--- src/rtl/bin_to_bcd_seq_if.sv ---
// ============================================================================
// bin_to_bcd_seq_if : start/done handshake and result bus of the BCD converter
// Rev 1.0
// ============================================================================
`default_nettype none

interface bin_to_bcd_seq_if #(
  parameter int BIN_W  = 32,
  parameter int DIGITS = 4
);
  logic                  start;
  logic [BIN_W-1:0]      bin_in;
  logic                  busy;
  logic                  done;
  logic                  ovf;
  logic [4*DIGITS-1:0]   bcd_out;

  modport master (
    output start, bin_in,
    input  busy, done, ovf, bcd_out
  );

  modport slave (
    input  start, bin_in,
    output busy, done, ovf, bcd_out
  );
endinterface

`default_nettype wire

--- src/rtl/bin_to_bcd_seq.sv ---
// ============================================================================
// bin_to_bcd_seq : sequential double-dabble binary-to-BCD converter with
//                  saturation and optional leading-zero blanking
// Rev 1.0
// ============================================================================
`default_nettype none

module bin_to_bcd_seq #(
  parameter int BIN_W  = 32,
  parameter int DIGITS = 4,
  parameter int LZB    = 1
) (
  input  logic             clk,
  input  logic             rst_n,
  bin_to_bcd_seq_if.slave  bus
);

  localparam int SW = 4 * DIGITS;
  localparam int CW = $clog2(BIN_W + 1);

  function automatic logic [63:0] max_val(input int n);
    logic [63:0] p;
    p = 64'd1;
    for (int k = 0; k < n; k++) p = p * 64'd10;
    return p - 64'd1;
  endfunction

  localparam logic [63:0] MAX_VAL = max_val(DIGITS);

  typedef enum logic [1:0] {
    S_IDLE  = 2'd0,
    S_SHIFT = 2'd1,
    S_DONE  = 2'd2
  } state_t;

  state_t            state;
  logic [SW-1:0]     scratch;
  logic [BIN_W-1:0]  shreg;
  logic [CW-1:0]     iter;
  logic              ovf_pend;
  logic              busy_q;
  logic              done_q;
  logic              ovf_q;
  logic [SW-1:0]     bcd_q;

  logic [SW-1:0]     adj;
  logic [SW-1:0]     scratch_nx;
  logic [BIN_W-1:0]  shreg_nx;
  logic [SW-1:0]     disp;
  logic              lead;
  logic [3:0]        digit;

  for (genvar g = 0; g < DIGITS; g++) begin : g_adj
    assign adj[4*g +: 4] = (scratch[4*g +: 4] >= 4'd5) ? scratch[4*g +: 4] + 4'd3
                                                        : scratch[4*g +: 4];
  end

  // Range is checked on acceptance, so the bit shifted out of the top is always 0.
  always_comb begin
    {scratch_nx, shreg_nx} = {adj, shreg} << 1;
  end

  // Reverse digit order (MSD to the low nibble) and blank leading zeros above the units.
  always_comb begin
    disp  = '0;
    lead  = 1'b1;
    digit = 4'd0;
    for (int i = DIGITS - 1; i >= 0; i--) begin
      digit = scratch[4*i +: 4];
      if (digit != 4'd0) lead = 1'b0;
      disp[4*(DIGITS-1-i) +: 4] = ((LZB != 0) && lead && (i != 0)) ? 4'hF : digit;
    end
  end

  always_ff @(posedge clk) begin
    if (!rst_n) begin
      state    <= S_IDLE;
      scratch  <= '0;
      shreg    <= '0;
      iter     <= '0;
      ovf_pend <= 1'b0;
      busy_q   <= 1'b0;
      done_q   <= 1'b0;
      ovf_q    <= 1'b0;
      bcd_q    <= {DIGITS{4'hF}};
    end else begin
      done_q <= 1'b0;
      case (state)
        S_IDLE: begin
          if (bus.start) begin
            shreg  <= bus.bin_in;
            busy_q <= 1'b1;
            if (64'(bus.bin_in) > MAX_VAL) begin
              ovf_pend <= 1'b1;
              scratch  <= {DIGITS{4'h9}};
              state    <= S_DONE;
            end else begin
              ovf_pend <= 1'b0;
              scratch  <= '0;
              iter     <= CW'(BIN_W);
              state    <= S_SHIFT;
            end
          end
        end
        S_SHIFT: begin
          scratch <= scratch_nx;
          shreg   <= shreg_nx;
          iter    <= iter - 1'b1;
          if (iter == CW'(1)) state <= S_DONE;
        end
        S_DONE: begin
          bcd_q  <= disp;
          ovf_q  <= ovf_pend;
          done_q <= 1'b1;
          busy_q <= 1'b0;
          state  <= S_IDLE;
        end
        default: state <= S_IDLE;
      endcase
    end
  end

  assign bus.busy    = busy_q;
  assign bus.done    = done_q;
  assign bus.ovf     = ovf_q;
  assign bus.bcd_out = bcd_q;

endmodule

`default_nettype wire

--- src/flat_wrapper.sv ---
// flat-port wrapper written by rule: the top's interface ports become plain ports
module bin_to_bcd_seq_flat 
#(
  parameter int BIN_W  = 32,
  parameter int DIGITS = 4,
  parameter int LZB    = 1
)
  (clk, rst_n, bus_start, bus_bin_in, bus_busy, bus_done, bus_ovf, bus_bcd_out);
  bin_to_bcd_seq_if #(.BIN_W(BIN_W), .DIGITS(DIGITS)) bus_i ();
  input  logic clk;
  input  logic rst_n;
  input wire logic [$bits(bus_i.start)-1:0] bus_start;
  input wire logic [$bits(bus_i.bin_in)-1:0] bus_bin_in;
  output wire logic [$bits(bus_i.busy)-1:0] bus_busy;
  output wire logic [$bits(bus_i.done)-1:0] bus_done;
  output wire logic [$bits(bus_i.ovf)-1:0] bus_ovf;
  output wire logic [$bits(bus_i.bcd_out)-1:0] bus_bcd_out;
  assign bus_i.start = bus_start;
  assign bus_i.bin_in = bus_bin_in;
  assign bus_busy = bus_i.busy;
  assign bus_done = bus_i.done;
  assign bus_ovf = bus_i.ovf;
  assign bus_bcd_out = bus_i.bcd_out;
  bin_to_bcd_seq #(.BIN_W(BIN_W), .DIGITS(DIGITS), .LZB(LZB)) u_core (.clk(clk), .rst_n(rst_n), .bus(bus_i));
endmodule
--- config.mk ---
export PLATFORM = asap7
export DESIGN_NAME = bin_to_bcd_seq_flat
export DESIGN_NICKNAME = d
export VERILOG_FILES = /design/src/rtl/bin_to_bcd_seq_if.sv /design/src/rtl/bin_to_bcd_seq.sv /design/src/flat_wrapper.sv
export SDC_FILE = /design/constraint.sdc
export NUM_CORES = 1
export LEC_CHECK = 0
export BUFFER_PORTS_ARGS = -buffer_cell BUFx4_ASAP7_75t_R
export CAP_MARGIN = 20
export CORE_MARGIN = 0.5
export CORE_UTILIZATION = 45
export CORNER = WC
export DETAILED_ROUTE_END_ITERATION = 10
export PLACE_DENSITY = 0.63
export RECOVER_POWER = 100
export SETUP_SLACK_MARGIN = 20.0
export SYNTH_ARGS = -nofsm -noshare
export SYNTH_HDL_FRONTEND = slang
export SYNTH_SLANG_ARGS = --single-unit
--- constraint.sdc ---
# times in ps, capacitances in fF
create_clock -name clk -period 525 [get_ports clk]
set_input_delay 0 -clock clk [delete_from_list [all_inputs] [get_ports clk]]
set_output_delay 0 -clock clk [all_outputs]
set_load 5 [all_outputs]
--- asap7_excerpts/config.mk ---
# From asap7/config.mk (excerpt)
# The design's config.mk overrides what is set with ?=.
export DONT_USE_CELLS          = *x1p*_ASAP7* *xp*_ASAP7*
export DONT_USE_CELLS          += SDF* ICG*
export MIN_ROUTING_LAYER       ?= M2
export MIN_CLK_ROUTING_LAYER   ?= M4
export MAX_ROUTING_LAYER       ?= M7
--- asap7_excerpts/tech.lef ---
# From asap7/lef/asap7_tech_1x_201209.lef (excerpt)
LAYER M2
  TYPE ROUTING ;
  DIRECTION HORIZONTAL ;
  WIDTH 0.018 ;
  PITCH 0.045 0.036 ;
END M2
LAYER M3
  TYPE ROUTING ;
  DIRECTION VERTICAL ;
  PITCH 0.036 ;
  WIDTH 0.018 ;
END M3
LAYER M4
  TYPE ROUTING ;
  DIRECTION HORIZONTAL ;
  PITCH 0.048 ;
  WIDTH 0.024 ;
END M4
LAYER M5
  TYPE ROUTING ;
  DIRECTION VERTICAL ;
  PITCH 0.048 ;
  WIDTH 0.024 ;
END M5
LAYER M6
  TYPE ROUTING ;
  DIRECTION HORIZONTAL ;
  PITCH 0.064 ;
  WIDTH 0.032 ;
END M6
LAYER M7
  TYPE ROUTING ;
  DIRECTION VERTICAL ;
  PITCH 0.064 ;
  WIDTH 0.032 ;
  TYPE ROUTING ;
  DIRECTION VERTICAL ;
END M7
# From asap7/lef/asap7sc7p5t_28_R_1x_220121a.lef (excerpt)
SITE asap7sc7p5t
  CLASS CORE ;
  SIZE 0.054 BY 0.270 ;
END asap7sc7p5t
--- asap7_excerpts/setRC.tcl ---
# From asap7/setRC.tcl (excerpt)
# kohm/um and fF/um, for estimates until the routed wires are extracted.
set_layer_rc -layer M2 -resistance 4.62311E-02 -capacitance 1.84542E-01
set_layer_rc -layer M3 -resistance 3.63251E-02 -capacitance 1.53955E-01
set_layer_rc -layer M4 -resistance 2.03083E-02 -capacitance 1.89434E-01
set_layer_rc -layer M5 -resistance 1.93005E-02 -capacitance 1.71593E-01
set_layer_rc -layer M6 -resistance 1.18619E-02 -capacitance 1.76146E-01
set_layer_rc -layer M7 -resistance 1.25311E-02 -capacitance 1.47030E-01
set_wire_rc -signal -resistance 3.23151E-02 -capacitance 1.73323E-01
set_wire_rc -clock -resistance 5.13971E-02 -capacitance 1.44549E-01
--- asap7_excerpts/cells.lib ---
/* Excerpt of the cell library that the flow read, with its values unchanged. Cells: for some kinds
   of gate, the type with the most instances after synthesis of run 1. Some cells of the worst setup
   path after synthesis of run 1 are included. Delay tables are given for some arcs of that path.
   Where several tables fit an arc's edges, the slowest sets its delay; tables that set no delay on
   this path are left out. All files have the units and conditions of the first. Everything else is
   left out. */
/* asap7/lib/NLDM/asap7sc7p5t_AO_RVT_SS_nldm_211120.lib.gz */
library (asap7sc7p5t_AO_RVT_SS_nldm_211120) {
  delay_model : table_lookup;
  capacitive_load_unit (1,ff);
  leakage_power_unit : "1pW";
  time_unit : "1ps";
  voltage_unit : "1V";
  input_threshold_pct_fall : 50;
  input_threshold_pct_rise : 50;
  nom_temperature : 100;
  nom_voltage : 0.63;
  output_threshold_pct_fall : 50;
  output_threshold_pct_rise : 50;
  slew_lower_threshold_pct_fall : 10;
  slew_lower_threshold_pct_rise : 10;
  slew_upper_threshold_pct_fall : 90;
  slew_upper_threshold_pct_rise : 90;
  operating_conditions (PVT_0P63V_100C) {
    process : 1;
    temperature : 100;
    voltage : 0.63;
  }
  lu_table_template (delay_template_7x7_x1) {
    variable_1 : input_net_transition;
    variable_2 : total_output_net_capacitance;
  }
  cell (AOI211x1_ASAP7_75t_R) {
    area : 0.17496;
    pin (Y) {
      direction : output;
      function : "(!A1 * !B * !C) + (!A2 * !B * !C)";
      max_capacitance : 46.08;
      timing () {
        related_pin : "B";
        timing_sense : negative_unate;
        timing_type : combinational;
        when : "(!A1 * A2 * !C)";
        cell_rise (delay_template_7x7_x1) {
          index_1 ("5, 10, 20, 40, 80, 160, 320");
          index_2 ("0.72, 1.44, 2.88, 5.76, 11.52, 23.04, 46.08");
          values ( \
            "19.316, 26.2156, 39.914, 67.2047, 121.711, 230.675, 448.6", \
            "20.5107, 27.4455, 41.1606, 68.4948, 123.004, 231.976, 449.908", \
            "22.7881, 29.7859, 43.5676, 70.8626, 125.471, 234.394, 452.334", \
            "26.772, 34.2965, 48.1468, 75.5967, 130.016, 239.151, 456.936", \
            "31.9448, 41.0821, 56.8921, 84.7029, 139.31, 248.584, 466.319", \
            "38.5189, 50.0013, 69.4632, 101.938, 158.621, 267.547, 484.82", \
            "45.9894, 60.5177, 85.6927, 126.368, 192.575, 306.19, 522.68" \
          );
        }
      }
    }
    pin (A1) {
      direction : input;
      capacitance : 0.760731;
      rise_capacitance : 0.758134;
      fall_capacitance : 0.760731;
    }
    pin (A2) {
      direction : input;
      capacitance : 0.842862;
      rise_capacitance : 0.833361;
      fall_capacitance : 0.842862;
    }
    pin (B) {
      direction : input;
      capacitance : 0.820116;
      rise_capacitance : 0.811382;
      fall_capacitance : 0.820116;
    }
    pin (C) {
      direction : input;
      capacitance : 0.904409;
      rise_capacitance : 0.904409;
      fall_capacitance : 0.901558;
    }
  }
}
/* asap7/lib/NLDM/asap7sc7p5t_INVBUF_RVT_SS_nldm_220122.lib.gz */
library (asap7sc7p5t_INVBUF_RVT_SS_nldm_211120) {
  cell (INVx1_ASAP7_75t_R) {
    area : 0.04374;
    leakage_power () {
      value : 707.158;
    }
    pin (Y) {
      direction : output;
      function : "!A";
      max_capacitance : 46.08;
    }
    pin (A) {
      direction : input;
      capacitance : 0.578766;
      rise_capacitance : 0.578766;
      fall_capacitance : 0.578112;
    }
  }
}
/* asap7/lib/NLDM/asap7sc7p5t_OA_RVT_SS_nldm_211120.lib.gz */
library (asap7sc7p5t_OA_RVT_SS_nldm_211120) {
  lu_table_template (delay_template_7x7_x1) {
    variable_1 : input_net_transition;
    variable_2 : total_output_net_capacitance;
  }
  cell (OA211x2_ASAP7_75t_R) {
    area : 0.11664;
    leakage_power () {
      value : 2244.72;
    }
    pin (Y) {
      direction : output;
      function : "(A1 * B * C) + (A2 * B * C)";
      max_capacitance : 92.16;
      timing () {
        related_pin : "C";
        timing_sense : positive_unate;
        timing_type : combinational;
        when : "(A1 * A2 * B)";
        cell_fall (delay_template_7x7_x1) {
          index_1 ("5, 10, 20, 40, 80, 160, 320");
          index_2 ("1.44, 2.88, 5.76, 11.52, 23.04, 46.08, 92.16");
          values ( \
            "55.3076, 61.622, 71.4805, 87.7391, 116.997, 173.55, 285.534", \
            "56.8892, 63.1709, 73.0247, 89.2667, 118.586, 175.052, 287.016", \
            "60.2558, 66.5479, 76.3532, 92.6877, 122.004, 178.452, 290.452", \
            "67.6786, 73.9354, 83.786, 100.105, 129.462, 185.945, 297.911", \
            "82.7357, 88.9136, 98.7675, 115.105, 144.441, 200.895, 312.886", \
            "109.168, 115.834, 126.065, 142.508, 171.878, 228.248, 340.224", \
            "146.833, 154.321, 165.662, 183.218, 213.314, 269.73, 381.673" \
          );
        }
      }
    }
    pin (A1) {
      direction : input;
      capacitance : 0.452518;
      rise_capacitance : 0.450054;
      fall_capacitance : 0.452518;
    }
    pin (A2) {
      direction : input;
      capacitance : 0.481403;
      rise_capacitance : 0.481403;
      fall_capacitance : 0.480953;
    }
    pin (B) {
      direction : input;
      capacitance : 0.364942;
      rise_capacitance : 0.364942;
      fall_capacitance : 0.359935;
    }
    pin (C) {
      direction : input;
      capacitance : 0.375156;
      rise_capacitance : 0.375156;
      fall_capacitance : 0.368269;
    }
  }
}
/* asap7/lib/NLDM/asap7sc7p5t_SEQ_RVT_SS_nldm_220123.lib */
library (asap7sc7p5t_SEQ_RVT_SS_nldm_220123) {
  cell (DFFHQNx1_ASAP7_75t_R) {
    area : 0.2916;
    leakage_power () {
      value : 3148.24;
    }
    pin (QN) {
      direction : output;
      function : "IQN";
      max_capacitance : 46.08;
    }
    pin (CLK) {
      direction : input;
      capacitance : 0.446638;
      rise_capacitance : 0.446567;
      fall_capacitance : 0.446638;
    }
    pin (D) {
      direction : input;
      capacitance : 0.524726;
      rise_capacitance : 0.524726;
      fall_capacitance : 0.518657;
    }
    ff (IQN,IQNN) {
      clocked_on : "CLK";
      next_state : "!D";
    }
  }
}
/* asap7/lib/NLDM/asap7sc7p5t_SIMPLE_RVT_SS_nldm_211120.lib.gz */
library (asap7sc7p5t_SIMPLE_RVT_SS_nldm_211120) {
  cell (NAND2x1_ASAP7_75t_R) {
    area : 0.08748;
    leakage_power () {
      value : 1019.9;
    }
    pin (Y) {
      direction : output;
      function : "(!A) + (!B)";
      max_capacitance : 46.08;
    }
    pin (A) {
      direction : input;
      capacitance : 0.924899;
      rise_capacitance : 0.924899;
      fall_capacitance : 0.89242;
    }
    pin (B) {
      direction : input;
      capacitance : 0.924444;
      rise_capacitance : 0.924352;
      fall_capacitance : 0.924444;
    }
  }
}
==> After elaboration in Yosys (flattened, before gate mapping) <==
Index checks and enable logic that the tools add are counted.
{ "totals": {"regBits": 76, "wordCells": 62, "output_inout_bits": 19} }
{ "classes": {"reduce_logical": 11, "muxes": 26, "n_addsub": 5, "magnitude_cmp": 5, "n_eq_ne": 6} }
{ "op_table": {"columns": ["cell", "count"], "rows": [
  ["one-hot mux 32 bit (2 select lines)", 1],
  ["> comparator 32 x 14 -> 1 bit, second input constant", 1],
  ["2-to-1 mux 16 bit", 2],
  ["2-to-1 mux 32 bit", 1],
  ["one-hot mux 16 bit (2 select lines)", 1],
  ["2-to-1 mux 4 bit", 6],
  ["greater-or-equal comparator 4 x 3 -> 1 bit, second input constant", 4],
  ["adder 4 x 2 -> 4 bit, second input constant", 3],
  ["2-to-1 mux 6 bit", 2],
  ["one-hot mux 6 bit (2 select lines)", 1],
  ["nonzero test 4 bit", 3],
  ["AND reduction 2 bit", 4],
  ["equality test 6 x 1 -> 1 bit, second input constant", 1],
  ["2-to-1 mux 1 bit", 6],
  ["2-to-1 mux 2 bit", 3],
  ["subtractor 6 x 1 -> 6 bit, second input constant", 1],
  ["!= test 2 bit, second input constant", 2],
  ["one-hot mux 2 bit (2 select lines)", 1],
  ["nonzero test 2 bit", 2],
  ["adder 3 x 2 -> 3 bit, second input constant", 1],
  ["2-to-1 mux 3 bit", 1],
  ["AND reduction 3 bit", 1],
  ["equality test 2 x 1 -> 1 bit, second input constant", 1],
  ["equality test 2 bit, second input constant", 1],
  ["other kinds (3)", 3]
]} }

==> Longest topological paths before layout <==
Gate-level depths: netlist of run 1.
{ "depth": {"depth_word": 5, "mapped_depth": 7} }

==> Worst setup path before layout of run 1 <==
Ideal clock, no wire load.
{ "synth_timing": {"kind": "register to register", "from": "register u_core.state[0]", "to": "register u_core.shreg[1]", "period_less_slack_ps": 394.1, "stages_incl_launch_ff": 8, "t_arrival_ps": 364.3, "slack_ps": 130.9, "setup_ps": 29.8, "path_cell_list": "DFFHQNx1 -> INVx1 -> NAND2x1 -> BUFx2 -> BUFx2 -> NAND2x1 -> OA211x2 -> AOI211x1"} }
{ "synth_between": {"elab_chain_len": 3, "word_cells_on_any_way": 6, "cone_classes": "eq/ne: 2; mux: 1; reduce/logical: 3"} }
{ "synth_lines": {"columns": ["item", "line_no", "text"], "rows": [
  ["start, declared", "bin_to_bcd_seq.sv:36", "state_t state;"],
  ["start signal, assigned", "bin_to_bcd_seq.sv:77", "state <= S_IDLE;"],
  ["start signal, assigned", "bin_to_bcd_seq.sv:96", "state <= S_DONE;"],
  ["start signal, assigned", "bin_to_bcd_seq.sv:101", "state <= S_SHIFT;"],
  ["equality test 2 x 1 -> 1 bit / zero test 2 bit (equally long branches)", "bin_to_bcd_seq.sv:88", "case (state)"],
  ["nonzero test 2 bit (no line) / != test 2 bit (equally long branches)", null, null],
  ["AND reduction 2 bit (no line)", null, null],
  ["end signal, assigned", "bin_to_bcd_seq.sv:91", "shreg <= bus.bin_in;"],
  ["end signal, assigned", "bin_to_bcd_seq.sv:107", "shreg <= shreg_nx;"],
  ["end, declared", "bin_to_bcd_seq.sv:38", "logic [BIN_W-1:0] shreg;"]
]} }
Parallel ways exist; a longest one is shown, timed or not.
A chain may end at the register's enable or synchronous reset.

==> Worst setup path after layout of run 1 <==
{ "layout_timing": {"from": "register u_core.scratch[14]", "to": "register u_core.bcd_q[11] (netlist: u_core.bus.bcd_out[11])"} }
{ "layout_between": {"elab_chain_len": 5} }
{ "layout_lines": {"columns": ["item", "line_no", "text"], "rows": [
  ["start, declared", "bin_to_bcd_seq.sv:37", "logic [SW-1:0] scratch;"],
  ["start signal, assigned", "bin_to_bcd_seq.sv:95", "scratch <= {DIGITS{4'h9}};"],
  ["start signal, assigned", "bin_to_bcd_seq.sv:106", "scratch <= scratch_nx;"],
  ["nonzero test 4 bit", "bin_to_bcd_seq.sv:70", "if (digit != 4'd0) lead = 1'b0;"],
  ["2-to-1 mux 1 bit (3 in a row)", "bin_to_bcd_seq.sv:70", null],
  ["2-to-1 mux 4 bit", "bin_to_bcd_seq.sv:71", "disp[4*(DIGITS-1-i) +: 4] = ((LZB != 0) && lead && (i != 0)) ? 4'hF : digit;"],
  ["end signal, assigned", "bin_to_bcd_seq.sv:85", "bcd_q <= {DIGITS{4'hF}};"],
  ["end signal, assigned", "bin_to_bcd_seq.sv:112", "bcd_q <= disp;"],
  ["end, declared", "bin_to_bcd_seq.sv:44", "logic [SW-1:0] bcd_q;"]
]} }
Every way passes these cells.

==> Cells and area after synthesis of run 1, for the excerpt's cell types <==
{ "synth_cells_by_type": {"columns": ["lib_cell", "count", "total_area_um2"], "rows": [
  ["DFFHQNx1", 76, 22.162],
  ["NAND2x1", 46, 4.024],
  ["OA211x2", 43, 5.016],
  ["INVx1", 40, 1.750],
  ["AOI211x1", 31, 5.424],
  ["other types (23)", 167, 16.548],
  ["total", 403, 54.923]
]} }

==> Worst setup path after synthesis of run 1, arc by arc <==
Ideal clock, no wire load.
{ "synth_path_start": {"kind": "register to register", "launch_clock_arrival_ps": 0.0} }
{ "synth_path_arcs": {"columns": ["lib_cell", "arc", "edge_in_out", "input_transition_ps", "fanout", "load_cap_fF", "arc_delay_ps", "out_arrival_ps"], "rows": [
  ["DFFHQNx1", "CLK->QN", "rise->rise", 0.0, 2, 1.09, 71.0, 71.0],
  ["INVx1", "A->Y", "rise->fall", 33.6, 7, 4.40, 36.8, 107.8],
  ["NAND2x1", "A->Y", "fall->rise", 48.7, 2, 1.01, 31.5, 139.3],
  ["BUFx2", "A->Y", "rise->rise", 33.7, 10, 8.41, 58.1, 197.4],
  ["BUFx2", "A->Y", "rise->rise", 64.9, 10, 9.24, 69.5, 266.9],
  ["NAND2x1", "B->Y", "rise->fall", 71.3, 1, 0.37, 18.3, 285.2],
  ["OA211x2", "C->Y", "fall->fall", 21.2, 1, 0.82, 58.0, 343.2],
  ["AOI211x1", "B->Y", "fall->rise", 21.3, 1, 0.52, 21.1, 364.3]
]} }
{ "synth_path_end": {"t_arrival_ps": 364.3, "required_time_ps": 495.2, "slack_ps": 130.9} }

==> impl_summary.md, run 1 <==
Critical path
The dominant cell type by count on the critical path is AND5x1. The worst setup path is captured at a register. The element type at the critical path start is a register. Measured in cells, the most critical reg-to-reg path has a length of 5. The critical path goes through AND4x1 > AND5x1 > AND5x1 > NOR2x1 > AOI22x1. For the worst setup path, the data arrival time is 486 ps. The worst register-to-register path begins at u_core.scratch[14]$_SDFFE_PN0P_. On the worst path, the slowest cell contributes a delay of 121 ps. The start-to-end type of the worst setup path is reg2reg. Across all register-to-register paths, the minimum setup slack is 105 ps.

The worst register-to-register path ends at u_core.bus.bcd_out[11]$_SDFFE_PN1P_. The required time of the worst setup path is 590 ps. The biggest fanout along the worst timing path is 8. The cell with the largest stage delay on the worst path is DFFHQNx1.

Placed design
The worst setup slack before clock tree synthesis is 111.2 ps. Once placement finished, the instance area stood at 60.13 sq um. The global placer's final weighted congestion is 0.5005. The sum of net half-perimeters after detailed placement is 616.3 um.

The number of port buffers is 53. The count of placed standard cells including taps is 502.

CTS
The total CTS buffers is 9. The clock drives 76 sinks. The level count of the clock H-tree is 3. The maximum count of clock buffers along a single path is 2.

The tree is rooted in a BUFx4. Clock-pin slew was measured on the worst setup and hold paths at 36 ps. TritonCTS built the clock tree. Clock latency on the worst-skew pair, taken at its later pin, is 92 ps.

Hold path
The number of instances on the worst hold path is 5. The startpoint of the tightest hold check path is bus_bin_in[2]. The worst hold-check path type is in2reg. For hold timing, the worst endpoint is u_core.shreg[2]$_SDFFE_PN0P_.

STA
At the pin with the least slew margin, the transition time is 231.8 ps. Dividing the final minimum period by the clock period gives 0.8006. The max-slew violation count is 0. The total negative slack is 0 ps. Clock skew on the completed layout was measured at 6.170 ps. The worst relative slew slack is 0.2756. The final worst setup slack is 104.7 ps. Setup repair after global routing left no endpoint under its margin.

After layout, the minimum clock period comes to 420.3 ps. The number of hold violations in the final report is 0. Derived from the worst setup path, the maximum achievable clock frequency is 2379 MHz. The number of endpoints failing setup at the final stage is 0.

Logic synthesis
The synthesized net count is 438. The post-synthesis sequential element count is 76. The most used flip-flop cell after synthesis is DFFHQNx1. The fraction of registers with async set or reset after synthesis is 0. The share of the Yosys chip area taken by registers is 0.4035.

The number of warnings printed during yosys synthesis is 1. The largest total area in the synthesized netlist belongs to DFFHQNx1. In the post-synthesis netlist, the biggest area contributors are DFFHQNx1 (40%), AOI211x1 (9.9%), OA211x2 (9.1%).

Among all cell types in the netlist, the one instantiated most often is DFFHQNx1. The cell count after synthesis came out at 403. Counting instances in the post-synthesis netlist gives the leading cell types as DFFHQNx1 (76), NAND2x1 (46), OA211x2 (43). Averaged over all synthesized cells, the footprint is 0.1363 sq um. The number of distinct standard cells referenced by the synthesized netlist is 28.

The share of synthesized area in the top cell type comes to 0.4035. The mapped netlist covers 54.92 sq um.

Detailed routing
The total number of vias is 3,786. The via density per instance is 6.809. The wire length reported by the detailed router is 965 um.

The number of design rule violations left after detail routing is 0. The average routed wire per standard cell is 1.736 um. The violation count after the first detailed-routing iteration is 93.

In this run the remaining antenna-violating nets after routing total 0. The first-pass iteration count of the detailed router is 4.

Pwr
In this run the power density over the cells is 4502 mW/mm^2. The analysis attributes to cell leakage a power of 760.7 nW. The final total power is 0.2914 mW. IR analysis of the VDD net gives a maximum drop of 2651 uV.

Global routing
The remaining global-route overflow is 0. The first global-routing pass estimated 1615 um of wire. The via count of the first global-routing pass came to 3,574. Entering global routing, the biggest net connects 45 pins. The overall fraction of global-route tracks in use is 0.08464.

Die
For this configuration, the core starts out at a cell density of 0.4639. The floorplan step defined a core boundary enclosing 118.4 sq um. The full die area is 145.1 sq um. The height of the die is 12.05 um. The floorplan step set the die width to 12.05 um. Row generation in the floorplan step produced 40 rows.

In this run the count of I/O pins placed on the die edge is 54.

Run status
The run finished with clean final reports.

Final layout
The share of final-layout standard cells stronger than drive strength 1 is 0.4286. The synthesis-to-layout area growth is 17.84%. The number of diodes added for antenna fixing is 0. For this run, the post-layout net count is 506. The count of cells in the finished layout, fillers not included, comes to 556. Summing all non-filler instances in the final layout gives an area of 64.72 sq um.

Job
The number of maximum-capacitance constraint violations is 0.
cell usage in the layout (no fill, tap or decap), types with 5 or more instances in the layout:
cell type | Yosys | routed
NAND2x1 | 46 | 46
OR4x1 | 5 | 5
NOR2x1 | 10 | 10
OA21x2 | 28 | 28
AOI211x1 | 31 | 31
OA211x2 | 43 | 43
AND2x2 | 13 | 13
AND3x1 | 9 | 9
INVx1 | 40 | 39
DFFHQNx1 | 76 | 76
BUFx2 | 35 | 42
AOI22x1 | 15 | 15
AO21x1 | 19 | 19
BUFx4 | 0 | 62
critical path, delay by kind of cell, from the launching register on:
family / cells / cell delay, ps
compound gates: 1 / 30
flops: 1 / 121
simple gates: 4 / 242
what timing repair did:
item / CTS / global route
hold endpoints to repair: 51 / 4
setup buffers: 0 / 0
hold buffers: 35 / 3
gates resized for setup: 0 / 0
endpoints found under the setup margin: 0 / 0
where the power goes:
group,leakage [nW],switching [mW],internal [mW]
logic,511,0.0224,0.0254
clock network,31.1,0.0460,0.0459
registers,219,0.00684,0.144
total,761,0.0752,0.215
worst max path at each step:
stage                                          endpoint  slack [ps]                       startpoint  cells past startpoint
floorplan                  u_core.shreg[1]$_SDFFE_PN0P_         131     u_core.state[0]$_SDFFE_PN0P_                      7
detailed placement  u_core.bus.bcd_out[11]$_SDFFE_PN1P_         111  u_core.scratch[14]$_SDFFE_PN0P_                      5
global placement    u_core.bus.bcd_out[11]$_SDFFE_PN1P_         120  u_core.scratch[14]$_SDFFE_PN0P_                      5
finish              u_core.bus.bcd_out[11]$_SDFFE_PN1P_         105  u_core.scratch[14]$_SDFFE_PN0P_                      5
global route        u_core.bus.bcd_out[11]$_SDFFE_PN1P_          93  u_core.scratch[14]$_SDFFE_PN0P_                      5
CTS                 u_core.bus.bcd_out[11]$_SDFFE_PN1P_         103  u_core.scratch[14]$_SDFFE_PN0P_                      5
metal layers:
metal / wire [um] / vias to the layer above / GRT usage / part of all wire
M7: 0 / - / 0 / 0
M6: 0 / 0 / 0 / 0
M5: 38 / 0 / 0.03536 / 0.039
M4: 51 / 45 / 0.02312 / 0.053
M3: 465 / 134 / 0.1619 / 0.48
M2: 408 / 2047 / 0.1950 / 0.42
M1: - / 1560 / - / -
per-stage QoR:
step	util	hold slack [ps]
2_1_floorplan	-	29.89
3_3_place_gp	0.5079	76.43
3_5_place_dp	0.5079	77.27
4_1_cts	0.5448	0.4329
5_1_grt	0.5467	4.126
6_report	0.5467	8.879
area by class of cell:
| class | instances | area, sq um |
|---|---|---|
| Fill cell | 626 | 53.67 |
| Clock inverter | 2 | 0.1458 |
| Inverter | 40 | 1.764 |
| Tap cell | 80 | 2.333 |
| Multi-Input combinational cell | 248 | 28.05 |
| Timing Repair Buffer | 96 | 8.588 |
| Clock buffer | 14 | 1.677 |
| Sequential cell | 76 | 22.16 |
cells by family (layout without fill, tap and decap cells):
| family | after synthesis | in the layout | synth area share |
|---|---|---|---|
| xor gates and xnor gates | 4 | 4 | 0.01168 |
| buffers and inverters | 79 | 152 | 0.08574 |
| and+or+nand+nor | 95 | 95 | 0.1553 |
| AOI/OAI and AO/OA | 149 | 149 | 0.3438 |
| DFF | 76 | 76 | 0.4035 |
registers in the layout, summed over array words and instances (netlist names):
| register | flops |
|---|---|
| u_core.state | 2 |
| u_core.shreg | 32 |
| u_core.bus.done | 1 |
| u_core.iter | 6 |
| u_core.ovf_pend | 1 |
| u_core.bus.bcd_out | 16 |
| u_core.scratch | 16 |
| u_core.bus.ovf | 1 |
| u_core.bus.busy | 1 |
Power figures use the tool's default switching activity.
==> run 2: changes to the inputs <==
--- a/config.mk
+++ b/config.mk
@@ -5,6 +5,7 @@
 export SDC_FILE = /design/constraint.sdc
 export NUM_CORES = 1
 export LEC_CHECK = 0
+export ABC_AREA = 1
 export BUFFER_PORTS_ARGS = -buffer_cell BUFx4_ASAP7_75t_R
 export CAP_MARGIN = 20
 export CORE_MARGIN = 0.5
==> constraint.sdc (replaced) <==
# times in ps, capacitances in fF
create_clock -name clk -period 395 [get_ports clk]
set_input_delay 0 -clock clk [delete_from_list [all_inputs] [get_ports clk]]
set_output_delay 0 -clock clk [all_outputs]
set_load 5 [all_outputs]
==> run 2 against run 1 <==
- clock skew decreased by 0.62 ps
- power increased by 39%
- clock power increased by 38%
- synthesized area increased by 7.5%
- register-to-register slack got worse by 71 ps
- maximum frequency increased by 16%
- largest power group unchanged
- global-route usage increased by 0.85 points
- wire length increased by 15%
- final cell count increased by 18%
- via count increased by 16%
- non-clock buffer count decreased by 5
- highest routed layer unchanged
- die area increased by 6.9%
==> impl_summary.md, run 2 <==
Detailed routing
The via density per instance is 6.656 (-2.3%). The number of design rule violations left after detail routing is 0 (unchanged). The violation count after the first detailed-routing iteration is 62 (-33%). The first-pass iteration count of the detailed router is 2 (-2). The total number of vias is 4,373 (+16%). The wire length reported by the detailed router is 1107 um (+15%). The average routed wire per standard cell is 1.685 um (-2.9%). The antenna violation net count after detailed routing came to 0 (unchanged).

Final layout
The register with the most flip-flops is u_core.shreg. The area of the multi-input gates is 30.76 sq um (+9.7%). The flip-flop count of the largest register after layout is 32 (unchanged).

The share of final-layout standard cells stronger than drive strength 1 came to 0.3333 (-0.09524). The number of diodes added for antenna fixing is 0 (unchanged). From synthesis to final layout, the design area changed by 17.53%. The count of non-filler cells in the finished layout is 657 (+18%). The commonest non-fill, non-tap cell in the layout is INVx1.

The final-layout fill cell count is 718 (+15%). The number of nets in the layout is 605 (+20%). The top cell types in the final layout, fill and taps aside, are INVx1 (78), DFFHQNx1 (76), OA21x2 (64), BUFx4 (62), AO21x1 (56). The sequential standard cell area came to 22.16 sq um (unchanged).

Pwr
The logic gate share of total power came to 0.196 (+0.030). The highest ir drop seen on vdd is 2063 uV (-22%). The power per unit of standard cell area came to 5838 mW/mm^2 (+30%).

The fraction of power consumed by sequential logic is 0.490 (-0.029). The total internal power was 0.2986 mW (+39%). The switching part of the total power was 0.2610 (+0.002982). The static power due to leakage was 846.1 nW (+11%). The clock power share is 0.313 (-0.002). The power dissipated by switching net loads is 0.1058 mW (+41%).

Critical path
The worst endpoint data arrival time is 435 ps (-51 ps). The worst flop-to-flop path endpoint is u_core.state[1]$_SDFFE_PN0P_. The element type at the critical path start is a register. The critical path goes through NOR2x1 > INVx1 > BUFx2 > AO21x1 > AND3x1. The slack of the worst reg-to-reg path is 33 ps (-71 ps).

The number of cells on the worst reg-to-reg path came to 5 (unchanged). The stage delay of the slowest cell on the critical path is 111 ps (-11 ps). The required time of the worst setup path was 468 ps (-122 ps). For this design, the slowest cell found on the critical path is DFFHQNx1. The dominant delay contributor by cell family on the critical path is flip-flops. The start-to-end type of the worst setup path is reg2reg. The count of buffer and inverter cells on the critical path was 2 (+2). The worst register-to-register path begins at u_core.state[0]$_SDFFE_PN0P_. The biggest fanout along the worst timing path is 14 (+6). STA classifies the critical path endpoint as a register.

CTS
The clock insertion delay at the later pin of the skew report came to 93 ps (about the same). The total CTS buffers is 9 (unchanged). The clock transition time at the flip-flop clock pins of the worst setup and hold paths is 35 ps (about the same). The level count of the clock H-tree was 3 (unchanged).

TritonCTS built the clock tree. The tree is rooted in a BUFx4. The number of clock sinks was 76 (unchanged). The maximum count of clock buffers along a single path is 2 (unchanged).

Global routing
The first-pass GRT wire length is 1831 um (+13%). The overall fraction of global-route tracks in use was 0.09317 (+0.008529). The M4 capacity usage during global routing is 0.02239 (-0.0007306). The remaining global-route overflow was 0 (unchanged).

M2 is the most crowded layer. The via count of the first global-routing pass is 4,198 (+17%). The routing usage on M2 is 0.2188 (+0.02382).

The global routing M3 resource utilization is 0.1810 (+0.01902). The maximum number of pins on one net before global-route repair came to 45 (unchanged).

Die
The placement row count is 42 (+5.0%). The I/O pin count is 54 (unchanged). The height of the die is 12.46 um (+3.4%).

The x dimension of the die is 12.46 um (+3.4%). The initial core utilization is 0.4570 (-0.006909). The full die area is 155.1 sq um (+6.9%).

The floorplan core area came to 129.2 sq um (+9.1%).

Logic synthesis
The synthesized net count is 536 (+22%). The number of distinct standard cells referenced by the synthesized netlist is 27 (-3.6%). The commonest cells after synthesis are DFFHQNx1 (76), INVx1 (76), OA21x2 (64).

The fraction of registers with async set or reset after synthesis is 0 (unchanged). The most used flip-flop cell after synthesis is DFFHQNx1. Of all cell types, the one taking the most synthesized area is DFFHQNx1.

The sequential-to-total area share from yosys stat is 0.3753 (-0.02820). The post-synthesis sequential element count is 76 (unchanged). The proportion of netlist area held by the largest area contributor is 0.3753 (-0.02820). Sorting the synthesized cells by area gives the leading types as DFFHQNx1 (38%), OA21x2 (11%), AO21x1 (8.4%). The number of instances in the synthesized netlist is 501 (+24%). The number of warnings printed during yosys synthesis is 1 (unchanged). The summed instance area of the synthesized netlist is 59.05 sq um (+7.5%).

The synthesized area per cell is 0.1179 sq um (-14%).

STA
The final worst-path cycle share is 0.9159 (+0.1153). The worst relative slew slack is 0.4761 (+0.2005). The number of hold violations in the final report was 0 (unchanged). The highest clock rate is 2764 MHz (+16%). Setup repair after global routing left no endpoint under its margin. The number of endpoints failing setup at the final stage was 0 (unchanged). The slew at the pin closest to its max-slew limit is 167.6 ps (-64.17 ps).

The max-slew violation count was 0 (unchanged). The post-route clock skew is 5.548 ps (-0.6218 ps). The clock period minus final worst setup slack is 361.8 ps (-58.52 ps). The total negative slack is 0 ps (unchanged).

Placed design
The count of placed standard cells including taps is 627 (+25%). The number of port buffers is 53 (unchanged). The sum of net half-perimeters after detailed placement is 765.7 um (+24%). The global placer's final weighted congestion was 0.5226 (+4.4%).

Hold path
The terminating pin of the worst hold path is u_core.shreg[25]$_SDFFE_PN0P_. In this run the most critical hold path is launched from bus_bin_in[25]. The path class of the tightest hold or removal check is in2reg. The number of instances on the worst hold path is 4 (-1).

Run status
The run finished with clean final reports.

Job
The number of maximum-capacitance constraint violations was 0 (unchanged).
run 2: changes by cell type after synthesis, sizes merged, moves of 8 or more:
cell    before  now
INV         40   81
OA211       43    3
AO21        19   57
AND3         9   46
OA21        28   64
AOI211      31    0
AOI21        2   26
NOR2        10   30
NAND2       46   30
OAI21        1   12
OR3          2   10
run 2: repair_timing:
| action | in CTS | in global routing |
|---|---|---|
| setup buffers | 0 | 0 |
| endpoints found under the setup margin | 0 | 11 |
| resized for setup | 0 | 3 |
| hold buffers | 7 | 9 |
| endpoints found under the hold margin | 14 | 9 |
run 2: routing by layer:
metal / part of all wire / routed length [um]
M6: 0 / 0
M3: 0.48 / 530
M5: 0.031 / 34
M2: 0.43 / 471
M7: 0 / 0
M4: 0.064 / 71
run 2: cell type report:
class / count / share of cell area
Inverter: 81 / 0.05168
Multi-Input combinational cell: 311 / 0.4433
Clock buffer: 14 / 0.02626
Sequential cell: 76 / 0.3193
Timing Repair Buffer: 91 / 0.1242
Tap cell: 84 / 0.03529
run 2: how the worst max path moves through the flow:
stage | end | from | slack (ps) | cells past startpoint
3_3_place_gp | u_core.iter[5]$_SDFFE_PN0P_ | u_core.state[1]$_SDFFE_PN0P_ | 37 | 6
4_1_cts | u_core.iter[1]$_SDFFE_PN0P_ | u_core.state[1]$_SDFFE_PN0P_ | 29 | 6
5_1_grt | u_core.state[1]$_SDFFE_PN0P_ | u_core.state[0]$_SDFFE_PN0P_ | 16 | 5
6_report | u_core.state[1]$_SDFFE_PN0P_ | u_core.state[0]$_SDFFE_PN0P_ | 33 | 5
2_1_floorplan | u_core.shreg[20]$_SDFFE_PN0P_ | u_core.state[1]$_SDFFE_PN0P_ | 40 | 7
3_5_place_dp | u_core.iter[1]$_SDFFE_PN0P_ | u_core.state[1]$_SDFFE_PN0P_ | 34 | 6
run 2: cell families after synthesis:
logic type	Yosys count	share of synthesized area
flops	76	0.3753
simple gates	131	0.2002
compound gates	179	0.3178
buf+inv	114	0.1040
xor+xnor	1	0.002716
run 2: power groups by stage:
| stage | Clock [mW] | Combinational (mW) | Sequential [mW] |
|---|---|---|---|
| after CTS | 0.129 | 0.0791 | 0.199 |
| after detailed placement | 0 | 0.0776 | 0.205 |
| after global placement | 0 | 0.0774 | 0.205 |
| final | 0.127 | 0.0796 | 0.199 |
| after global routing | 0.135 | 0.0838 | 0.199 |
| after floorplan | 0 | 0.0577 | 0.205 |
run 2: worst register-to-register path: cells and delay by family, from the launching register on:
kind | cells | stage delay [ps]
compound gates | 1 | 51
flops | 1 | 111
simple gates | 2 | 78
buf+inv | 2 | 103
run 2: stage by stage:
stage	util	cell area, sq um	hold WS [ps]	power, mW	worst slack, ps
finish	0.5371	69.40	6.498	0.4052	33.23
global route	0.5371	69.40	0.5539	0.4177	15.84
CTS	0.5320	68.74	0.1274	0.4069	29.39
detailed placement	0.5140	66.41	51.27	0.2831	34.17
global placement	0.5140	66.41	51.47	0.2829	36.56
floorplan	-	59.05	39.40	0.2630	39.87
==> run 3: changes to the inputs <==
--- a/config.mk
+++ b/config.mk
@@ -8,6 +8,7 @@
 export ABC_AREA = 1
 export BUFFER_PORTS_ARGS = -buffer_cell BUFx4_ASAP7_75t_R
 export CAP_MARGIN = 20
+export CORE_ASPECT_RATIO = 0.8
 export CORE_MARGIN = 0.5
 export CORE_UTILIZATION = 45
 export CORNER = WC
==> run 3 against run 2 <==
- register-to-register slack worse by 9 ps
- global-route usage is 0.24 points lower
- sequential share of layout area decreased by 0.23 points
- count of clock-buffer cells in the layout rose by 2
- die area hardly changed
- maximum frequency fell by 2.4%
- combinational power grew 2.5%
- first-iteration DRC count is 13% higher
- utilization increased by 1.2 points
- final cell count up 1.1%
- largest cell class unchanged
==> impl_summary.md, run 3 (synthesized netlist as in run 2, its figures left out) <==
Run status
The run finished with clean final reports.

Final layout
The share of final-layout standard cells stronger than drive strength 1 is 0.3508 (+0.01751). The sequential standard cell area is 22.16 sq um (unchanged). The commonest non-fill, non-tap cell in the layout is INVx1. The number of diodes added for antenna fixing was 0 (unchanged). The final-layout fill cell count was 708 (-1.4%). The synthesis-to-layout area growth is 18.40%. The post-route cell area was 69.91 sq um (+0.74%).

The flip-flop count of the largest register after layout was 32 (unchanged). The number of nets in the layout is 620 (+2.5%). The top cell types in the final layout, fill and taps aside, are INVx1 (78), DFFHQNx1 (76), OA21x2 (64), BUFx4 (62), AO21x1 (56). More flip-flops sit in one register than any other, and that register is u_core.shreg. The count of non-filler cells in the finished layout is 664 (+1.1%). The area of the multi-input gates is 30.71 sq um (-0.19%). The final cell utilization of the core was 0.5491 (+0.01201).

STA
The clock period minus final worst setup slack is 370.7 ps (+8.968 ps). The total negative slack is 0 ps (unchanged). Setup repair after global routing left no endpoint under its margin.

The max-slew violation count is 0 (unchanged). The number of hold violations in the final report is 0 (unchanged). The final worst setup slack is 24.26 ps (-8.968 ps). The post-route clock skew was 6.752 ps (+1.205 ps).

The final worst-path cycle share was 0.9386 (+0.02270). The number of endpoints failing setup at the final stage is 0 (unchanged). The slew at the pin closest to its max-slew limit is 119.4 ps (-48.21 ps). The highest clock rate is 2697 MHz (-2.4%). The worst relative slew slack is 0.6268 (+0.1506).

Global routing
The routing usage on M2 is 0.2187 (about the same). The remaining global-route overflow is 0 (unchanged). The maximum number of pins on one net before global-route repair came to 30 (-33%).

The global routing M3 resource utilization is 0.1661 (-0.01482). The layer carrying the most global-route usage is M2. The via count of the first global-routing pass is 4,004 (-4.6%). The M4 capacity usage during global routing is 0.03626 (+0.01387). The first-pass GRT wire length is 1799 um (-1.7%). The overall fraction of global-route tracks in use is 0.09075 (-0.002417).

CTS
The clock transition time at the flip-flop clock pins of the worst setup and hold paths was 33 ps (-2 ps). The TritonCTS clock tree is done. The level count of the clock H-tree is 3 (unchanged). The post-cts sizing count was 0 (unchanged). The maximum count of clock buffers along a single path came to 2 (unchanged). The number of post-CTS setup repair buffers is 0 (unchanged).

The root cell of the clock tree is BUFx4. The number of clock sinks is 76 (unchanged). The total CTS buffers is 9 (unchanged). The hold buffer count at CTS came to 9 (+2). The clock insertion delay at the later pin of the skew report is 93 ps (about the same).

Die
The x dimension of the die came to 13.81 um (+11%). The full die area is 155.3 sq um (about the same). The I/O pin count is 54 (unchanged). The initial core utilization is 0.4638 (+0.006802). The placement row count was 37 (-12%). The floorplan core area is 127.3 sq um (-1.5%). The height of the die came to 11.25 um (-9.7%).

Placed design
The placed standard-cell area is 65.97 sq um (-0.66%). The count of placed standard cells including taps came to 616 (-1.8%). The sum of net half-perimeters after detailed placement came to 755.6 um (-1.3%).

The worst setup slack before clock tree synthesis is 40.65 ps (+6.482 ps). The global placer's final weighted congestion is 0.5222 (about the same). The number of port buffers was 53 (unchanged).

Detailed routing
The total number of vias is 4,378 (+0.11%). The via density per instance came to 6.593 (-0.94%). The first-pass iteration count of the detailed router was 3 (+1). The number of design rule violations left after detail routing came to 0 (unchanged). The antenna violation net count after detailed routing is 0 (unchanged).

The average routed wire per standard cell came to 1.654 um (-1.9%). The wire length reported by the detailed router came to 1098 um (-0.81%). The violation count after the first detailed-routing iteration is 70 (+13%).

Critical path
Walking the worst path, the cells encountered are INVx1 > AO21x2 > BUFx3 > AO22x1 > AND2x2 > BUFx2. The cell with the largest stage delay on the worst path is DFFHQNx1. The biggest fanout along the worst timing path is 26 (+12). The most critical setup path has its startpoint at u_core.state[1]$_SDFFE_PN0P_. The stage delay of the slowest cell on the critical path was 91 ps (-19 ps). The critical path endpoint category is a register.

The critical path is of the reg2reg type. The worst setup path is launched from a register. The startpoint identified for the worst register-to-register timing path is u_core.state[1]$_SDFFE_PN0P_. The worst endpoint data arrival time is 444 ps (+9 ps). The number of cells on the worst reg-to-reg path came to 6 (+1).

The required time of the worst setup path is 468 ps (about the same). The slack of the worst reg-to-reg path is 24 ps (-9 ps). The end point of the critical path is u_core.shreg[0]$_SDFFE_PN0P_. The endpoint identified for the worst register-to-register timing path is u_core.shreg[0]$_SDFFE_PN0P_.

Hold path
The tightest min-delay check is of the in2reg type.

Pwr
The static power due to leakage is 847.7 nW (+0.20%). The highest ir drop seen on vdd is 1774 uV (-14%). The power per unit of standard cell area was 5695 mW/mm^2 (-2.5%).

Job
The number of maximum-capacitance constraint violations was 0 (unchanged).
-- run 3: cell types whose count changed in the layout (fill, tap and decap cells not counted), sizes merged --
cell,delta
BUF,+17
-- run 3: worst min-delay path by stage --
stage | from | end | slack, ps | cells past startpoint
after CTS | bus_bin_in[2] | u_core.shreg[2]$_SDFFE_PN0P_ | 0.08 | 4
after global placement | u_core.bus.ovf$_SDFFE_PN0P_ | u_core.bus.ovf$_SDFFE_PN0P_ | 76 | 1
after floorplan | bus_start | u_core.ovf_pend$_SDFFE_PN0P_ | 39 | 3
after detailed placement | u_core.bus.bcd_out[8]$_SDFFE_PN1P_ | u_core.bus.bcd_out[8]$_SDFFE_PN1P_ | 77 | 1
final | rst_n | u_core.iter[5]$_SDFFE_PN0P_ | 5 | 4
after global routing | rst_n | u_core.ovf_pend$_SDFFE_PN0P_ | 0.6 | 3
-- run 3: layout make-up --
class	count	area share
Clock buffer	16	0.02482
Timing Repair Buffer	106	0.1368
Inverter	81	0.05130
Sequential cell	76	0.3170
Tap cell	74	0.03087
Multi-Input combinational cell	311	0.4392
-- run 3: power by group --
group | internal [mW] | switching (mW)
Clock | 0.0597 | 0.0583
Sequential | 0.192 | 0.00581
Combinational | 0.0399 | 0.0411
Total | 0.292 | 0.105
-- run 3: critical path: cells and delay by family (launching register included) --
kind,cells,cell delay [ps]
compound gates,2,95
simple gates,1,30
flops,1,91
buf+inv,3,131
-- run 3: per-layer routing --
layer	up-vias	routed length, um
M2	2324	491
M6	0	0
M1	1822	-
M4	37	79
M3	195	501
M7	-	0
M5	0	25
-- run 3: metrics by stage --
step	total power, mW	hold WS, ps
final	0.3982	5.167
after global routing	0.4108	0.6497
after CTS	0.3987	0.07606
after detailed placement	0.2830	77.25
after global placement	0.2826	75.59
after floorplan	0.2630	39.40
